===== config.mk =====
export PLATFORM = ihp-sg13g2
export DESIGN_NAME = led_cube_playlist_scheduler_flat
export DESIGN_NICKNAME = d
export VERILOG_FILES = /design/src/rtl/led_cube_pkg.sv /design/src/rtl/led_cube_playlist_scheduler_if.sv /design/src/rtl/led_cube_playlist_regfile.sv /design/src/rtl/led_cube_playlist_scheduler.sv /design/src/flat_wrapper.sv
export SDC_FILE = /design/constraint.sdc
export NUM_CORES = 1
export LEC_CHECK = 0
export BUFFER_PORTS_ARGS = -buffer_cell sg13g2_buf_1
export CORE_ASPECT_RATIO = 0.8
export CORE_MARGIN = 30
export CORE_UTILIZATION = 60
export CTS_CLUSTER_DIAMETER = 200
export DETAILED_ROUTE_END_ITERATION = 16
export GPL_TIMING_DRIVEN = 0
export PLACE_DENSITY = 0.94
export SYNTH_ARGS = -nofsm -noshare
export SYNTH_HDL_FRONTEND = slang
export SYNTH_SLANG_ARGS = --single-unit
export TNS_END_PERCENT = 1

===== constraint.sdc =====
create_clock -name clk -period 1.38 [get_ports clk]
set_clock_uncertainty 0.05 [all_clocks]
set_input_delay 0.207 -clock clk [delete_from_list [all_inputs] [get_ports clk]]
set_output_delay 0.207 -clock clk [all_outputs]
set_load 0.02 [all_outputs]

===== src/rtl/led_cube_pkg.sv =====
// Shared types and default sizes for the LED-cube playlist scheduler.
package led_cube_pkg;

    localparam int DEF_DEPTH  = 8;
    localparam int DEF_ANIM_W = 4;
    localparam int DEF_LOOP_W = 4;

    typedef enum logic [2:0] {
        S_IDLE    = 3'd0,
        S_LOAD    = 3'd1,
        S_START   = 3'd2,
        S_PLAY    = 3'd3,
        S_ADVANCE = 3'd4,
        S_STOP    = 3'd5
    } sched_state_t;

    typedef struct packed {
        logic [DEF_ANIM_W-1:0] anim;
        logic [DEF_LOOP_W-1:0] loops;
    } playlist_entry_t;

endpackage


===== src/rtl/led_cube_playlist_scheduler_if.sv =====
// Control-side and player-side signals of the playlist scheduler.
interface led_cube_playlist_scheduler_if
    import led_cube_pkg::*;
#(
    parameter int DEPTH  = DEF_DEPTH,
    parameter int IDX_W  = $clog2(DEPTH),
    parameter int ANIM_W = DEF_ANIM_W,
    parameter int LOOP_W = DEF_LOOP_W
);
    logic              cfg_we;
    logic [IDX_W-1:0]  cfg_addr;
    logic [ANIM_W-1:0] cfg_anim;
    logic [LOOP_W-1:0] cfg_loops;
    logic [IDX_W:0]    cfg_len;
    logic              repeat_mode;
    logic              cmd_play;
    logic              cmd_stop;
    logic              cmd_skip;
    logic              anim_wrap;
    logic              animate_start;
    logic              animate_stop;
    logic [ANIM_W-1:0] animation_sel;
    logic [IDX_W-1:0]  cur_index;
    logic              playing;
    logic              playlist_done;

    modport master (
        output cfg_we, cfg_addr, cfg_anim, cfg_loops, cfg_len, repeat_mode,
               cmd_play, cmd_stop, cmd_skip, anim_wrap,
        input  animate_start, animate_stop, animation_sel, cur_index,
               playing, playlist_done
    );

    modport slave (
        input  cfg_we, cfg_addr, cfg_anim, cfg_loops, cfg_len, repeat_mode,
               cmd_play, cmd_stop, cmd_skip, anim_wrap,
        output animate_start, animate_stop, animation_sel, cur_index,
               playing, playlist_done
    );
endinterface


===== src/rtl/led_cube_playlist_regfile.sv =====
// Playlist storage: synchronous write, asynchronous read; cleared on reset.
module led_cube_playlist_regfile
    import led_cube_pkg::*;
#(
    parameter int DEPTH = DEF_DEPTH,
    parameter int IDX_W = $clog2(DEPTH)
) (
    input  logic            clk,
    input  logic            rst_n,
    input  logic            we,
    input  logic [IDX_W-1:0] waddr,
    input  playlist_entry_t wdata,
    input  logic [IDX_W-1:0] raddr,
    output playlist_entry_t rdata
);
    playlist_entry_t mem [DEPTH];

    always_ff @(posedge clk) begin
        if (!rst_n) begin
            for (int i = 0; i < DEPTH; i++) mem[i] <= '0;
        end else if (we) begin
            mem[waddr] <= wdata;
        end
    end

    // A write and a read of the same entry in one cycle returns the old value.
    assign rdata = mem[raddr];
endmodule


===== src/rtl/led_cube_playlist_scheduler.sv =====
// Walks the playlist, pulsing the player's start/stop and counting wraps per entry.
module led_cube_playlist_scheduler
    import led_cube_pkg::*;
#(
    parameter int DEPTH  = DEF_DEPTH,
    parameter int IDX_W  = $clog2(DEPTH),
    parameter int ANIM_W = DEF_ANIM_W,
    parameter int LOOP_W = DEF_LOOP_W
) (
    input logic clk,
    input logic rst_n,
    led_cube_playlist_scheduler_if.slave bus
);
    localparam logic [IDX_W:0] DEPTH_L = DEPTH[IDX_W:0];

    sched_state_t      state;
    logic [IDX_W-1:0]  index;
    logic [IDX_W:0]    len_q;
    logic [ANIM_W-1:0] cur_anim;
    logic [LOOP_W-1:0] cur_loops;
    logic [LOOP_W-1:0] loop_cnt;
    logic              start_q, stop_q, playing_q, done_q;
    logic [ANIM_W-1:0] sel_q;
    playlist_entry_t   rd_entry;
    playlist_entry_t   wr_entry;
    logic [IDX_W:0]    len_clip;
    logic              last_entry;
    logic [LOOP_W:0]   loop_next;

    assign wr_entry   = '{anim: bus.cfg_anim, loops: bus.cfg_loops};
    assign len_clip   = (bus.cfg_len > DEPTH_L) ? DEPTH_L : bus.cfg_len;
    assign last_entry = ({1'b0, index} == (len_q - 1'b1));
    assign loop_next  = {1'b0, loop_cnt} + 1'b1;

    led_cube_playlist_regfile #(.DEPTH(DEPTH), .IDX_W(IDX_W)) u_regfile (
        .clk   (clk),
        .rst_n (rst_n),
        .we    (bus.cfg_we),
        .waddr (bus.cfg_addr),
        .wdata (wr_entry),
        .raddr (index),
        .rdata (rd_entry)
    );

    always_ff @(posedge clk) begin
        sched_state_t nxt;
        if (!rst_n) begin
            state     <= S_IDLE;
            index     <= '0;
            len_q     <= '0;
            cur_anim  <= '0;
            cur_loops <= '0;
            loop_cnt  <= '0;
            start_q   <= 1'b0;
            stop_q    <= 1'b0;
            playing_q <= 1'b0;
            done_q    <= 1'b0;
            sel_q     <= '0;
        end else begin
            nxt = state;
            case (state)
                S_IDLE: if (bus.cmd_play && bus.cfg_len != '0) begin
                    nxt   = S_LOAD;
                    index <= '0;
                    len_q <= len_clip;
                end
                S_LOAD: begin
                    cur_anim  <= rd_entry.anim;
                    cur_loops <= rd_entry.loops;
                    loop_cnt  <= '0;
                    if (bus.cmd_stop) nxt = S_STOP;
                    else begin
                        nxt   = S_START;
                        sel_q <= rd_entry.anim;
                    end
                end
                S_START: nxt = bus.cmd_stop ? S_STOP : S_PLAY;
                S_PLAY: begin
                    if (bus.cmd_stop) nxt = S_STOP;
                    else if (bus.cmd_skip) nxt = S_ADVANCE;
                    else if (bus.anim_wrap) begin
                        if (loop_cnt != '1) loop_cnt <= loop_next[LOOP_W-1:0];
                        if (cur_loops != '0 && loop_next == {1'b0, cur_loops}) nxt = S_ADVANCE;
                    end
                end
                // done_q was latched on entry, so the exit decision matches the pulse.
                S_ADVANCE: begin
                    if (bus.cmd_stop) nxt = S_STOP;
                    else if (done_q) begin
                        nxt   = S_IDLE;
                        index <= '0;
                    end else begin
                        nxt   = S_LOAD;
                        index <= last_entry ? '0 : index + 1'b1;
                    end
                end
                S_STOP:  nxt = S_IDLE;
                default: nxt = S_IDLE;
            endcase
            state     <= nxt;
            start_q   <= (nxt == S_START);
            stop_q    <= (nxt == S_ADVANCE) || (nxt == S_STOP);
            playing_q <= (nxt == S_LOAD) || (nxt == S_START) || (nxt == S_PLAY) || (nxt == S_ADVANCE);
            done_q    <= (nxt == S_ADVANCE) && (state != S_ADVANCE) && last_entry && !bus.repeat_mode;
        end
    end

    assign bus.animate_start = start_q;
    assign bus.animate_stop  = stop_q;
    assign bus.animation_sel = sel_q;
    assign bus.cur_index     = index;
    assign bus.playing       = playing_q;
    assign bus.playlist_done = done_q;
endmodule


===== src/flat_wrapper.sv =====
// flat-port wrapper written by rule: the top's interface ports become plain ports
module led_cube_playlist_scheduler_flat import led_cube_pkg::*;
#(
    parameter int DEPTH  = DEF_DEPTH,
    parameter int IDX_W  = $clog2(DEPTH),
    parameter int ANIM_W = DEF_ANIM_W,
    parameter int LOOP_W = DEF_LOOP_W
)
  (clk, rst_n, bus_cfg_we, bus_cfg_addr, bus_cfg_anim, bus_cfg_loops, bus_cfg_len, bus_repeat_mode, bus_cmd_play, bus_cmd_stop, bus_cmd_skip, bus_anim_wrap, bus_animate_start, bus_animate_stop, bus_animation_sel, bus_cur_index, bus_playing, bus_playlist_done);
  led_cube_playlist_scheduler_if #(.DEPTH(DEPTH), .IDX_W(IDX_W), .ANIM_W(ANIM_W), .LOOP_W(LOOP_W)) bus_i ();
  input logic clk;
  input logic rst_n;
  input wire logic [$bits(bus_i.cfg_we)-1:0] bus_cfg_we;
  input wire logic [$bits(bus_i.cfg_addr)-1:0] bus_cfg_addr;
  input wire logic [$bits(bus_i.cfg_anim)-1:0] bus_cfg_anim;
  input wire logic [$bits(bus_i.cfg_loops)-1:0] bus_cfg_loops;
  input wire logic [$bits(bus_i.cfg_len)-1:0] bus_cfg_len;
  input wire logic [$bits(bus_i.repeat_mode)-1:0] bus_repeat_mode;
  input wire logic [$bits(bus_i.cmd_play)-1:0] bus_cmd_play;
  input wire logic [$bits(bus_i.cmd_stop)-1:0] bus_cmd_stop;
  input wire logic [$bits(bus_i.cmd_skip)-1:0] bus_cmd_skip;
  input wire logic [$bits(bus_i.anim_wrap)-1:0] bus_anim_wrap;
  output wire logic [$bits(bus_i.animate_start)-1:0] bus_animate_start;
  output wire logic [$bits(bus_i.animate_stop)-1:0] bus_animate_stop;
  output wire logic [$bits(bus_i.animation_sel)-1:0] bus_animation_sel;
  output wire logic [$bits(bus_i.cur_index)-1:0] bus_cur_index;
  output wire logic [$bits(bus_i.playing)-1:0] bus_playing;
  output wire logic [$bits(bus_i.playlist_done)-1:0] bus_playlist_done;
  assign bus_i.cfg_we = bus_cfg_we;
  assign bus_i.cfg_addr = bus_cfg_addr;
  assign bus_i.cfg_anim = bus_cfg_anim;
  assign bus_i.cfg_loops = bus_cfg_loops;
  assign bus_i.cfg_len = bus_cfg_len;
  assign bus_i.repeat_mode = bus_repeat_mode;
  assign bus_i.cmd_play = bus_cmd_play;
  assign bus_i.cmd_stop = bus_cmd_stop;
  assign bus_i.cmd_skip = bus_cmd_skip;
  assign bus_i.anim_wrap = bus_anim_wrap;
  assign bus_animate_start = bus_i.animate_start;
  assign bus_animate_stop = bus_i.animate_stop;
  assign bus_animation_sel = bus_i.animation_sel;
  assign bus_cur_index = bus_i.cur_index;
  assign bus_playing = bus_i.playing;
  assign bus_playlist_done = bus_i.playlist_done;
  led_cube_playlist_scheduler #(.DEPTH(DEPTH), .IDX_W(IDX_W), .ANIM_W(ANIM_W), .LOOP_W(LOOP_W)) u_core (.clk(clk), .rst_n(rst_n), .bus(bus_i));
endmodule

* Word level (Yosys, flattened, before mapping)
Memories as Yosys holds them, arrays and structs flattened. A register that Yosys moved wholly into a read port is not among the register bits.
Cells that the tools add are included.
W data, S select, Z words.
** Word-level totals
- Register bits :: 26
- Memory bits (writable) :: 64
- Bits of input ports :: 23
- Output and inout port bits :: 11
- Word-level logic and storage cells :: 86
- Memories :: 1
** Operators by class
- Add/sub/neg operators :: 3
- Magnitude comparators :: 1
- Eq/ne operators :: 19
- Multiplexer cells :: 31
- Bitwise logic cells :: 1
- Reductions and logical operators :: 20
** Memory list
- u_core.u_regfile.mem :: depth 8, width 8, rd ports 1, clocked after memory_dff 1, wr ports 8, RTL line led_cube_playlist_regfile.sv:16 : playlist_entry_t mem [DEPTH];
** Operator list (count)
- $mux W3 :: 16
- $mux W4 :: 5
- $pmux W3 S5 :: 1
- $eq A3 B2 Y1 const B :: 4
- $eq A3 B3 Y1 const B :: 3
- $mux W8 :: 1
- $ne A2 B2 Y1 const B :: 4
- $pmux W4 S2 :: 1
- $reduce_bool A4 Y1 :: 2
- $reduce_or A8 Y1 :: 1
- $eq A3 B1 Y1 const B :: 2
- $mux W1 :: 6
- $pmux W3 S2 :: 1
- $add A4 B1 Y5 const B :: 1
- $eq A5 B4 Y1 :: 1
- $logic_and A1 B1 Y1 :: 5
- $reduce_and A5 Y1 :: 1
- $eq A3 B4 Y1 :: 1
- $gt A4 B4 Y1 const B :: 1
- $logic_or A1 B1 Y1 :: 4
- $ne A2 B1 Y1 const B :: 2
- $ne A4 B4 Y1 const B :: 1
- $reduce_and A2 Y1 :: 2
- $reduce_bool A2 Y1 :: 2
- other kinds (7) :: 7

* Depth between registers and ports, before layout
- Word-level depth :: 13
- Depth in mapped cells :: 8
- Gate-level depth less buffers :: 5

* Hierarchy
Synthesis repeated with hierarchy kept, for this count alone.
** Second synthesis, totals
- Cell total of the unflattened synthesis :: 435
- Area, all modules :: 8801.6 sq um
** By module, submodules not included
- led_cube_playlist_regfile :: times used 1, cells each 244, area an instance 5916.8 sq um
- led_cube_playlist_scheduler :: times used 1, cells each 191, area an instance 2884.8 sq um

* Worst setup path after synthesis
OpenSTA, ideal clock, no wires.
- Path type :: input to register
- Start point :: input port bus_cfg_len[3]
- End point :: register u_core.playing_q (netlist: u_core.bus.playing)
- Library setup time :: 138 ps
- Data arrival time :: 959 ps
- Setup slack :: 233 ps
- Stages :: 6
- Path buffers :: 1
- Path through :: or4_1 nand3_1 buf_4 nand4_1 mux2_1 a221oi_1
** On the way
- Longest elaborated chain between the ends :: 9
- Elaborated cells between the ends (all ways) :: 12
- Classes of those cells :: eq/ne (4); mux (3); reduce/logical (5)
** RTL lines
- from (decl) :: RTL line flat_wrapper.sv:17 : input wire logic [$bits(bus_i.cfg_len)-1:0] bus_cfg_len;
- $reduce_bool A4 Y1 (*) :: RTL line led_cube_playlist_scheduler.sv:62 : S_IDLE: if (bus.cmd_play && bus.cfg_len != '0) begin
- $logic_and A1 B1 Y1 (*) :: RTL line led_cube_playlist_scheduler.sv:62
- $mux W3 (*) :: RTL line led_cube_playlist_scheduler.sv:62
- $pmux W3 S5 (*) :: RTL line led_cube_playlist_scheduler.sv:61 : case (state)
- $mux W3 (*) :: RTL line led_cube_playlist_scheduler.sv:47 : if (!rst_n) begin
- $eq A3 B1 Y1 or $eq A3 B2 Y1 (tied branches) :: RTL line led_cube_playlist_scheduler.sv:103 : playing_q <= (nxt == S_LOAD) || (nxt == S_START) || (nxt == S_PLAY) || (nxt == S_ADVANCE);
- $logic_or A1 B1 Y1 (2 in series) :: RTL line led_cube_playlist_scheduler.sv:103
- $logic_or A1 B1 Y1 (*) :: RTL line led_cube_playlist_scheduler.sv:103
- to (signal assigned) :: RTL line led_cube_playlist_scheduler.sv:103
- to (decl) :: RTL line led_cube_playlist_scheduler.sv:22 : logic start_q, stop_q, playing_q, done_q;
Every way passes the cells marked *; elsewhere a longest branch is shown, timed or not. The select of a mux whose other input is x is not followed.
A chain may end at the register's enable or synchronous reset.

==> qor.csv <==
stage,metric,value,unit
power_and_ir_drop,power density over cell area,549,nW/um^2
layout,Final Util,0.719,
floorplanning,DIE AREA,33200,sq um
layout,Fill cells,614,
global_route,initial antenna violation count,0,
critical_path,crit start category,flop,
status,run status,"complete, but fails checks",
cts,CTS tree,done,
placed_design,# placed instances,655,
synthesis,cell area after synthesis,8910,sq um
synthesis,Seq cells post-synth,92,
global_route,gr ovfl total,0,
cts,clock slew at reported path FFs,0.04,ns
cts,latest clock arrival within the worst-skew pair,0.34,ns
placed_design,post-DP HPWL,14100,um
critical_path,worst-case reg-to-reg path depth,8,
sta,Slew HR,0.890,
floorplanning,row count,28,
critical_path,crit-path cells,buf_8 > buf_2 > nand2b_1 > buf_2 > nor2_1 > a21oi_2 > mux2_1 > a21oi_1,
sta,max-slew violations,0,
layout,Multi-input gate area,3790,sq um
critical_path,CP endpoint kind,flop,
critical_path,"Top cell by count, worst path",buf_2,
routing,Post-DRT Antenna Nets,0,
sta,Fmax achieved,748,MHz
synthesis,Synth Area per Inst,17.2,sq um
synthesis,Mapped Cells,518,
critical_path,"Worst Path Class, Setup",flop to flop,
critical_path,Worst Path Required,1.53,ns
cts,clock buffer depth,2,
sta,RSZ-0062 raised after global routing,yes,
sta,"Setup violations, final",0,
routing,Initial DRC Count,316,
floorplanning,number of tapcells,0,
routing,Detailed Routing Iterations Pass 1,5,
critical_path,crit-path max FO,8,
global_route,number of global-route vias before repair,4108,
layout,antenna cells,0,
layout,fraction of layout cells with a size suffix above 1,0.0917,
routing,via count,4204,
layout,nets,697,
floorplanning,die width,196,um
power_and_ir_drop,Pwr Total,0.00568,W
global_route,largest net degree at the start of global routing,17,
routing,routed length per placed instance,26.7,um
critical_path,worst reg-to-reg setup slack,0.04,ns
critical_path,slowest cell delay on critical path,0.21,ns
floorplanning,IO Count,34,
routing,Routed WL,18000,um
critical_path,end point of the critical path,u_core.loop_cnt[2],
global_route,first-pass GRT wire length,27700,um
cts,CTS H-tree lvls,4,
synthesis,"Seq/Total Area, Yosys",0.506,
sta,fin crit share,0.968,
routing,# DRC,0,
layout,"commonest non-fill, non-tap cell in the layout",nand2_1,
layout,Layout area overhead,16.1,%
critical_path,slowest CP cell,nor2_1,
synthesis,Synthesis Warnings,1,
placed_design,placed inst area,9900,sq um
cts,cts bufs inserted,17,
job,Max Cap Viol,0,
sta,Final min period,1.34,ns
critical_path,R2R Path End,u_core.loop_cnt[2],
power_and_ir_drop,Leak,314,nW
global_route,GRT Resource Usage Total,0.0725,
power_and_ir_drop,VDD IR max,7.26,mV
floorplanning,core area,14400,sq um
synthesis,Netlist cell types,39,
cts,TritonCTS Sinks,92,
placed_design,final estimated routing congestion in global placement,0.499,
placed_design,port bufs,23,
floorplanning,chip height,169,um
routing,Avg Vias per Cell,6.22,
sta,Fin. Hold Viols,0,
sta,final hold slack,0.0229,ns
synthesis,ys flop type,dfrbpq_1,
sta,max-fanout violation count,1,
sta,Worst Tran Pin Value,0.275,ns
layout,Seq. cell area,4510,sq um
layout,fin cells,676,
layout,"commonest cells after routing, fill and taps aside","nand2_1, dfrbpq_1, tiehi, o21ai_1, buf_1",
critical_path,Worst R2R Start,u_core.bus.animate_stop,
status,failing checks,fanout limit,
critical_path,CP Launch Point,u_core.bus.animate_stop,
min_path,Worst Hold Class,input pin to flop,
layout,Final Cell Area,10300,sq um
floorplanning,Starting Density,0.620,
critical_path,CP Data Arrival Time,1.49,ns
cts,clock root buffer,buf_4,
-- logic make-up (layout without fill, tap and decap cells) --
| group | count (synthesis) | in the layout | synth area share |
|---|---|---|---|
| flip-flops | 92 | 92 | 0.506 |
| other | 1 | 92 | 0.000815 |
| buffers and inverters | 63 | 130 | 0.0678 |
| multiplexers | 30 | 30 | 0.0969 |
| XOR/XNOR | 4 | 4 | 0.00652 |
| AND/OR/NAND/NOR | 218 | 218 | 0.205 |
| AO/OA/AOI/OAI | 110 | 110 | 0.117 |
-- stage by stage --
step	TNS, ns	worst slack, ns
after global placement	0	0.0672
after detailed placement	-12.20	-0.299
final	0	0.0438
after global routing	-0.0689	-0.0122
after floorplan	0	0.233
after CTS	0	0.00411
-- how the worst min path moves through the flow --
stage                                from                    endpoint  slack [ns]  cells past startpoint
4_1_cts                    bus_cfg_len[2]             u_core.len_q[2]       0.007                      3
5_1_grt                   bus_repeat_mode    u_core.bus.playlist_done        0.02                      3
3_3_place_gp   u_core.u_regfile.mem[1][2]  u_core.u_regfile.mem[1][2]        0.23                      2
2_1_floorplan  u_core.u_regfile.mem[1][0]  u_core.u_regfile.mem[1][0]        0.22                      2
3_5_place_dp   u_core.u_regfile.mem[1][2]  u_core.u_regfile.mem[1][2]        0.23                      2
6_report                   bus_cfg_len[2]             u_core.len_q[2]        0.02                      3
-- worst max-delay path: cells and delay by family (launching register included) --
family,cells,cell delay [ns]
AOI/OAI and AO/OA,2,0.21
buffers and inverters,3,0.30
DFF,1,0.19
muxes,1,0.15
and+or+nand+nor,2,0.30
-- Yosys cell counts (all sizes together), types with 3 or more instances --
cell type | n | area (sq um)
nand2b | 10 | 90.7
nand4 | 3 | 32.7
nand2 | 138 | 1000
a22oi | 4 | 43.4
mux2 | 14 | 254
o21ai | 76 | 689
buf | 45 | 501
nor2 | 15 | 134
and2 | 5 | 45.4
nand3b | 9 | 114
nor4 | 6 | 76.2
nor3 | 3 | 41.7
a21oi | 23 | 214
inv | 18 | 103
nor2b | 6 | 58.1
dfrbpq | 92 | 4510
a21o | 5 | 65.3
nand3 | 17 | 154
mux4 | 16 | 610
-- state kept, by name, indices dropped and copies added (netlist names), named ones only --
register                  cells
u_core.cur_loops              4
u_core.u_regfile.mem         64
u_core.loop_cnt               4
u_core.bus.animate_start      1
u_core.state                  2
u_core.len_q                  4
u_core.bus.animate_stop       1
u_core.bus.animation_sel      4
u_core.bus.cur_index          3
u_core.bus.playing            1
u_core.bus.playlist_done      1
-- timing repair --
item / CTS / global route
setup endpoints to repair: 7 / 12
hold buffers: 0 / 0
resized for setup: 4 / 4
setup buffers: 0 / 1
-- report_power, final --
part / internal, W / switching [W] / total (W)
Combinational: 0.000162 / 0.000261 / 0.000423
Clock: 0.000883 / 0.000649 / 0.00153
Sequential: 0.00369 / 0.0000284 / 0.00372
Total: 0.00474 / 0.000938 / 0.00568
-- per-layer routing --
layer / vias to the layer above / global-route usage / wire length, um
Metal3: 204 / 0.109 / 7420
Metal2: 1925 / 0.185 / 9440
Metal1: 2071 / - / -
Metal5: - / 0 / 19
Metal4: 4 / 0.00534 / 1160
-- final cells by class --
class,count,area share
timing repair buffer,47,0.0354
clock buffer,17,0.0379
clock inverter,4,0.00210
sequential,92,0.436
multi-input combinational,362,0.367
inverter,18,0.0100
tie,92,0.0646
buffer,44,0.0477
Power figures use the tool's default switching activity.
